<file path="src/rtl/prbs_pkg.sv">
// Shared constants for the PRBS-7 checker: register width, polynomial taps and state encoding.
package prbs_pkg;

    localparam int unsigned SrWidth = 7;

    // x^7 + x^6 + 1: feedback from the two most significant register bits
    localparam int unsigned TapHi = 6;
    localparam int unsigned TapLo = 5;

    localparam logic [0:0] StSeek   = 1'b0;
    localparam logic [0:0] StLocked = 1'b1;

    function automatic logic prbs7_predict(input logic [SrWidth-1:0] sr);
        return sr[TapHi] ^ sr[TapLo];
    endfunction

endpackage

</file>
<file path="src/rtl/prbs7_lfsr.sv">
// PRBS-7 shift register with next-bit prediction; load_sel picks the predicted bit (1) or din (0).
module prbs7_lfsr
    import prbs_pkg::*;
(
    input  logic               clk,
    input  logic               reset,
    input  logic               shift_en,
    input  logic               load_sel,
    input  logic               din,
    output logic [SrWidth-1:0] sr,
    output logic               pred
);

    logic [SrWidth-1:0] sr_q;
    logic [SrWidth-1:0] sr_d;

    always_comb begin
        pred = prbs7_predict(sr_q);
        sr_d = sr_q;
        if (shift_en) begin
            sr_d = {sr_q[SrWidth-2:0], load_sel ? pred : din};
        end
    end

    always_ff @(posedge clk or posedge reset) begin
        if (reset) begin
            sr_q <= '0;
        end else begin
            sr_q <= sr_d;
        end
    end

    assign sr = sr_q;

endmodule

</file>
<file path="config.mk">
export PLATFORM = ihp-sg13g2
export DESIGN_NAME = prbs7_lfsr
export DESIGN_NICKNAME = d
export VERILOG_FILES = /design/src/rtl/prbs_pkg.sv /design/src/rtl/prbs7_lfsr.sv
export SDC_FILE = /design/constraint.sdc
export NUM_CORES = 1
export LEC_CHECK = 0
export BUFFER_PORTS_ARGS = -buffer_cell sg13g2_buf_2
export CORE_AREA = 18 18 81 84
export CTS_CLUSTER_DIAMETER = 60
export DETAILED_ROUTE_END_ITERATION = 12
export DIE_AREA = 0 0 99 102
export MAX_ROUTING_LAYER = Metal4
export RECOVER_POWER = 25
export SLEW_MARGIN = 40
export SYNTH_ARGS = -nofsm -noshare
export SYNTH_HDL_FRONTEND = slang
export SYNTH_SLANG_ARGS = --single-unit
</file>
<file path="constraint.sdc">
create_clock -name clk -period 0.85 [get_ports clk]
set_input_delay 0.255 -clock clk [delete_from_list [all_inputs] [get_ports clk]]
set_output_delay 0.255 -clock clk [all_outputs]
set_load 0.03 [all_outputs]
</file>
==> results of run 1 <==
==> per-layer routing <==
layer	global-route usage	up-vias	routed length [um]
Metal5	-	-	0
Metal4	0	0	0
Metal3	0.02899	0	446
Metal2	0.03479	71	533
Metal1	-	105	-
==> worst max-delay path: cells and delay by family (launching register included) <==
| kind | cells | cell delay [ns] |
|---|---|---|
| XOR/XNOR | 1 | 0.12 |
| flip-flops | 1 | 0.20 |
| buffers and inverters | 1 | 0.14 |
==> area by class of cell <==
cell class | count | area, sq um
clock inverter | 1 | 5.443
timing repair buffer | 16 | 137.9
sequential | 7 | 346.6
multi-input combinational | 9 | 161.5
fill | 296 | 3326
clock buffer | 3 | 27.22
inverter | 1 | 5.443
==> final timing paths <==
path                        from  endpoint  slack (ns)  depth (start not counted)
hold reg to reg            sr[4]     sr[5]        0.33                          1
hold / removal             sr[4]     sr[5]        0.33                          1
setup / recovery           sr[5]      pred      -0.005                          2
max in group asynchronous  reset     sr[4]        0.38                          2
min in group asynchronous  reset     sr[6]        0.45                          2
setup reg to reg           sr[5]     sr[0]        0.08                          5
==> logic make-up after synthesis <==
group / count (synthesis)
DFF: 7
muxes: 8
xor gates and xnor gates: 1
buffers and inverters: 2
==> cell usage after synthesis <==
cell type / count
buf_4: 1
dfrbpq_1: 7
inv_1: 1
mux2_1: 7
mux2_2: 1
xor2_1: 1
==> power by group through the flow <==
stage                     Clock [mW]  Sequential (mW)  Combinational [mW]
after floorplan                    0            0.903               0.185
after global placement             0            0.768               0.527
after detailed placement           0            0.769               0.523
after CTS                      0.150            0.756               0.572
after global routing           0.172            0.777               0.622
final                          0.147            0.750               0.578
==> what timing repair did <==
item                       4_1_cts  5_1_grt
hold buffers                     0        0
setup endpoints to repair        1        2
pin swaps                        1        1
setup buffers                    3        1
==> load_flow_metrics.sql, run 1 <==
INSERT INTO impl_metrics (metric_group, metric, value, unit) VALUES
('floorplan', 'die-height', '102', 'um'),
('timing', 'timing.final.crit_share', '1.006', ''),
('placed_design', 'pre_cts_slack', '0.1367', 'ns'),
('clock_network', 'h-tree-depth', '1', ''),
('worst_hold_path', 'timing.hold.worst.class', 'reg2reg', ''),
('worst_setup_path', 'cpMaxStageDelayCell', 'dfrbpq_2', ''),
('drt', 'route.vias.total', '176', ''),
('synth', 'synth-seq-cells', '7', ''),
('floorplan', 'initial_utilization', '0.1308', ''),
('cells_and_area', 'post-route-cell-area', '684.0', 'sq um'),
('pwr', 'pwr-share-clk', '0.100', ''),
('timing', 'timing.final.crit_period', '0.8553', 'ns'),
('synth', 'synth-warning-count', '1', ''),
('pwr', 'switchingPower', '463.7', 'uW'),
('synth', 'share_of_synthesized_area_spent_on_multiplexers', '0.2803', ''),
('timing', 'clock-skew-final', '0.003864', 'ns'),
('timing', 'holdWs', '0.3308', 'ns'),
('synth', 'synth_fp_nets', '23', ''),
('outcome', 'outcome', 'finished with violations', ''),
('global_route', 'grt_max_degree', '8', ''),
('worst_setup_path', 'cp_slowest_stage_delay', '0.20', 'ns'),
('worst_setup_path', 'cp.arrival', '0.60', 'ns'),
('timing', 'final-setup-viol-count', '1', ''),
('timing', 'final-hold-violation-count', '0', ''),
('run', 'number_of_maximum_capacitance_violations', '0', ''),
('clock_network', 'cts_sink_count', '7', ''),
('drt', 'ant_nets', '0', ''),
('timing', 'fin_tns_setup', '-0.005346', 'ns'),
('synth', 'synth_sequential_area_ratio', '0.6540', ''),
('drt', 'avgViaCountPerCell', '4.757', ''),
('placed_design', 'place_area', '622.3', 'sq um'),
('floorplan', 'die_area', '0.01010', 'sq mm'),
('pwr', 'leak_pwr', '209.4', 'nW'),
('pwr', 'fin_total_pwr', '1.475', 'mW'),
('cells_and_area', 'area.growth.synth_to_final', '30.45', '%'),
('synth', 'post-synth-top-area-cell', 'dfrbpq_1', ''),
('worst_setup_path', 'worstPathMaxFanout', '2', ''),
('worst_setup_path', 'timing.setup.critical_path_class', 'reg2out', ''),
('pwr', 'power_frac_comb', '0.392', ''),
('drt', 'drt-pass1-iter-count', '3', ''),
('cells_and_area', 'finish.utilization', '0.1706', ''),
('synth', 'biggest_area_contributors_in_the_synthesized_netlist', 'dfrbpq_1 65%, mux2_1 24%, mux2_2 3.8%', ''),
('cells_and_area', 'layoutNonFillerInstCount', '37', ''),
('drt', 'finalWirelength', '979', 'um'),
('pwr', 'seq_power_share', '0.508', ''),
('outcome', 'violated_checks', 'setup timing', ''),
('clock_network', 'clock_latency_on_the_worst_skew_pair', '0.15', 'ns'),
('synth', 'synthesis.area', '524.4', 'sq um'),
('timing', 'layout_setup_ws', '-0.005346', 'ns'),
('worst_setup_path', 'worst_ep_required_time', '0.59', 'ns'),
('cells_and_area', 'drive_gt1_frac', '0.4865', ''),
('floorplan', 'ios', '13', ''),
('clock_network', 'cts_repair_resize_count', '0', ''),
('synth', 'synth.top_cell.area_share', '0.6540', ''),
('synth', 'synth_comb_area_leader', 'multiplexers', ''),
('synth', 'post_syn_instances', '18', ''),
('worst_setup_path', 'kind_of_capture_point_of_the_worst_setup_path', 'primary output', ''),
('timing', 'grt_setup_unrepaired', 'true', ''),
('floorplan', 'die_width', '99', 'um'),
('worst_setup_path', 'startpoint_class', 'flop', ''),
('cells_and_area', 'mostFrequentLayoutCell', 'buf_2', ''),
('cells_and_area', 'final_nets', '43', ''),
('global_route', 'globalRouteTotalUtil', '0.02189', ''),
('cells_and_area', 'max_reg_flops', '7', ''),
('drt', 'drt_iter0_drc', '14', ''),
('placed_design', 'place.gp.congestion', '0.5840', ''),
('cells_and_area', 'highest_count_cells_in_the_layout_ignoring_fill_and_taps', '15 x buf_2, 7 x mux2_1, 5 x dfrbpq_1', ''),
('synth', 'post_synth_xor_area_fraction', '0.02768', ''),
('drt', 'post_drt_wl_per_cell', '26.46', 'um'),
('synth', 'synth_area_per_cell', '29.13', 'sq um'),
('global_route', 'via_count_of_the_first_global_routing_pass', '225', '');
(Power assumes the default switching activity.)
==> run 2: changes to the inputs <==
--- a/config.mk
+++ b/config.mk
@@ -5,9 +5,11 @@
 export SDC_FILE = /design/constraint.sdc
 export NUM_CORES = 1
 export LEC_CHECK = 0
+export ABC_AREA = 1
 export BUFFER_PORTS_ARGS = -buffer_cell sg13g2_buf_2
 export CORE_AREA = 18 18 81 84
 export CTS_CLUSTER_DIAMETER = 60
+export CTS_CLUSTER_SIZE = 4
 export DETAILED_ROUTE_END_ITERATION = 12
 export DIE_AREA = 0 0 99 102
 export MAX_ROUTING_LAYER = Metal4
==> load_flow_metrics.sql, run 2 <==
INSERT INTO impl_metrics (metric_group, metric, value, unit) VALUES
('timing', 'fin_tns_setup', '-0.008044', 'ns'),
('synth', 'synth.top_cell.area_share', '0.6156', ''),
('timing', 'timing.final.crit_share', '1.009', ''),
('synth', 'synth_sequential_area_ratio', '0.6156', ''),
('drt', 'drt-pass1-iter-count', '2', ''),
('cells_and_area', 'drive_gt1_frac', '0.3778', ''),
('floorplan', 'die-height', '102', 'um'),
('global_route', 'via_count_of_the_first_global_routing_pass', '248', ''),
('cells_and_area', 'area.growth.synth_to_final', '28.01', '%'),
('timing', 'holdWs', '0.3092', 'ns'),
('clock_network', 'cts-root-buf', 'buf_2', ''),
('synth', 'synth_area_per_cell', '20.63', 'sq um'),
('global_route', 'number_of_antenna_violations_at_the_first_check_in_global_routing', '0', ''),
('timing', 'layout_setup_ws', '-0.008044', 'ns'),
('synth', 'synth_commonest_cells', '7 x dfrbpq_1, 5 x nand2_1, 4 x mux2_1, 3 x inv_1, 3 x nor2_1', ''),
('drt', 'post_drt_wl_per_cell', '24.07', 'um'),
('cells_and_area', 'layout_filler_cell_count', '303', ''),
('clock_network', 'clk_pin_slew', '0.05', 'ns'),
('worst_hold_path', 'timing.hold.worst.class', 'in2reg', ''),
('timing', 'timing.final.crit_period', '0.8580', 'ns'),
('placed_design', 'io_buffers', '12', ''),
('worst_setup_path', 'timing.critical_path.cells', 'xnor2_1 > inv_1 > buf_8', ''),
('worst_setup_path', 'startpoint_class', 'flop', ''),
('timing', 'maxSlewHeadroom', '0.9232', ''),
('timing', 'tightestPinTransition', '0.1926', 'ns'),
('timing', 'final-hold-violation-count', '0', ''),
('drt', 'route.vias.total', '205', ''),
('timing', 'grt_setup_unrepaired', 'true', ''),
('global_route', 'global_route_wire_length_before_repair', '1656', 'um'),
('pwr', 'power_density', '1581', 'mW/mm^2'),
('clock_network', 'cts_tree', 'done', ''),
('synth', 'most_used_dff_post_synth', 'dfrbpq_1', ''),
('floorplan', 'fp.coreArea', '0.004010', 'sq mm'),
('worst_setup_path', 'cp_depth', '3', ''),
('worst_setup_path', 'timing.setup.critical_path_class', 'reg2out', ''),
('floorplan', 'initial_utilization', '0.1389', ''),
('timing', 'number_of_max_fanout_violations_in_the_final_report', '0', ''),
('worst_setup_path', 'path_buf_inv', '2', ''),
('drt', 'drc', '0', ''),
('timing', 'final-setup-viol-count', '1', ''),
('drt', 'top_signal_layer_used', 'Metal3', ''),
('worst_setup_path', 'worst_ep_required_time', '0.59', 'ns'),
('synth', 'synth-warning-count', '1', ''),
('cells_and_area', 'mostFrequentLayoutCell', 'buf_2', ''),
('global_route', 'grt_max_degree', '8', ''),
('drt', 'routedLengthmetal2', '583', 'um'),
('pwr', 'irDropWorstVdd', '4.352', 'mV'),
('floorplan', 'ios', '13', ''),
('cells_and_area', 'final_nets', '51', ''),
('clock_network', 'clock_latency_on_the_worst_skew_pair', '0.15', 'ns'),
('drt', 'detailroute.wirelength.metal3', '500', 'um'),
('placed_design', 'place_hpwl', '852.8', 'um'),
('worst_setup_path', 'timing.critical_path.max_delay_family', 'flip-flops', ''),
('timing', 'achievable-frequency', '1165', 'MHz'),
('worst_setup_path', 'cpMaxStageDelayCell', 'dfrbpq_2', ''),
('synth', 'synthMostInstantiatedCell', 'dfrbpq_1', ''),
('worst_setup_path', 'kind_of_capture_point_of_the_worst_setup_path', 'primary output', ''),
('timing', 'finalMaxSlewViolations', '0', ''),
('drt', 'ant_nets', '0', ''),
('cells_and_area', 'highest_count_cells_in_the_layout_ignoring_fill_and_taps', '13 x buf_2, 5 x nand2_1, 5 x dfrbpq_1', ''),
('worst_setup_path', 'cp.arrival', '0.60', 'ns'),
('cells_and_area', 'finish.utilization', '0.1778', ''),
('synth', 'synthesis.area', '557.0', 'sq um'),
('global_route', 'overall_overflow_remaining_after_global_route', '0', ''),
('global_route', 'globalRouteTotalUtil', '0.02347', ''),
('floorplan', 'die_width', '99', 'um'),
('drt', 'finalWirelength', '1083', 'um'),
('clock_network', 'cts_sink_count', '7', ''),
('outcome', 'outcome', 'finished with violations', ''),
('drt', 'length_of_routed_metal4_wiring', '0', 'um'),
('worst_setup_path', 'cp_slowest_stage_delay', '0.20', 'ns'),
('clock_network', 'number_of_cts_inserted_buffers', '3', ''),
('floorplan', 'die_area', '0.01010', 'sq mm'),
('synth', 'synth_fp_nets', '32', ''),
('synth', 'post-synth-top-area-cell', 'dfrbpq_1', ''),
('cells_and_area', 'antenna_cells', '0', ''),
('timing', 'clock-skew-final', '0.005573', 'ns'),
('pwr', 'leak_pwr', '206.8', 'nW'),
('clock_network', 'clock_path_buffers', '2', ''),
('worst_setup_path', 'r2r.worst_path.cells', '5', ''),
('synth', 'biggest_area_contributors_in_the_synthesized_netlist', 'dfrbpq_1 62%, mux2_1 13%, nand2_1 6.5%', ''),
('floorplan', 'taps', '0', ''),
('synth', 'synth.lib_cells_used.distinct', '10', ''),
('run', 'number_of_maximum_capacitance_violations', '0', ''),
('placed_design', 'place.gp.congestion', '0.5660', ''),
('worst_hold_path', 'holdPathStages', '4', ''),
('drt', 'avgViaCountPerCell', '4.556', ''),
('synth', 'post_syn_instances', '27', ''),
('drt', 'drt_iter0_drc', '14', ''),
('clock_network', 'h-tree-depth', '1', ''),
('floorplan', 'std_cell_rows', '17', ''),
('synth', 'synth-seq-cells', '7', ''),
('outcome', 'violated_checks', 'setup timing', ''),
('cells_and_area', 'max_reg_flops', '7', ''),
('worst_setup_path', 'worstPathMaxFanout', '3', '');
[run 2: changes by cell type in the layout (fill, tap and decap cells not counted), sizes merged]
cell | before | now
a21oi | 0 | 1
nand2 | 0 | 5
xnor2 | 0 | 1
inv | 2 | 5
buf | 19 | 18
o21ai | 0 | 1
nor2 | 0 | 3
xor2 | 1 | 0
mux2 | 8 | 4
[run 2: stage by stage]
stage	power [mW]	instances	worst slack, ns	cell area [sq um]
final	1.127	45	-0.008044	713.1
after global routing	1.190	45	-0.07310	713.1
after CTS	1.143	45	-0.02218	714.9
after detailed placement	0.9330	39	0.1150	649.6
after global placement	0.9258	39	0.1159	649.6
after floorplan	0.8080	27	0.06724	557.0
[run 2: final cells by class]
cell class / instances / area, sq um / area share
clock buffers: 3 / 27.22 / 0.03817
flip-flops and latches: 7 / 346.6 / 0.4860
repair buffers: 15 / 143.3 / 0.2010
clock inverters: 1 / 5.443 / 0.007634
inverters: 4 / 27.22 / 0.03817
multi-input cells: 15 / 163.3 / 0.2290
[run 2: layer usage]
metal | up-vias | GRT usage
Metal3 | 0 | 0.02936
Metal5 | - | -
Metal4 | 0 | 0
Metal1 | 124 | -
Metal2 | 81 | 0.03949
[run 2: kinds of logic after synthesis]
group / count (synthesis) / share of synthesized area
simple gates: 8 / 0.1042
flops: 7 / 0.6156
buf+inv: 5 / 0.09121
mux: 4 / 0.1303
compound gates: 2 / 0.03257
xor+xnor: 1 / 0.02606
[run 2: worst min-delay path, delay by kind of cell]
family / cells / cell delay [ns]
buffers and inverters: 1 / 0.06
AND/OR/NAND/NOR: 3 / 0.12
[run 2: final timing paths]
| path | start | endpoint | slack [ns] |
|---|---|---|---|
| max | sr[6] | pred | -0.008 |
| min | load_sel | sr[0] | 0.31 |
| max reg2reg | sr[6] | sr[0] | 0.24 |
| min reg2reg | sr[4] | sr[5] | 0.32 |
| max in group asynchronous | reset | sr[4] | 0.36 |
| min in group asynchronous | reset | sr[5] | 0.46 |
[run 2: report_power, final]
part	internal, mW	switching, mW
logic	0.163	0.199
clock network	0.0731	0.0746
registers	0.573	0.0453
[run 2: repair_timing]
action	CTS	global route
pin swaps	1	0
setup endpoints to repair	1	1
resized for setup	4	0
setup buffers	2	0
hold buffers	0	0
cloned	0	0
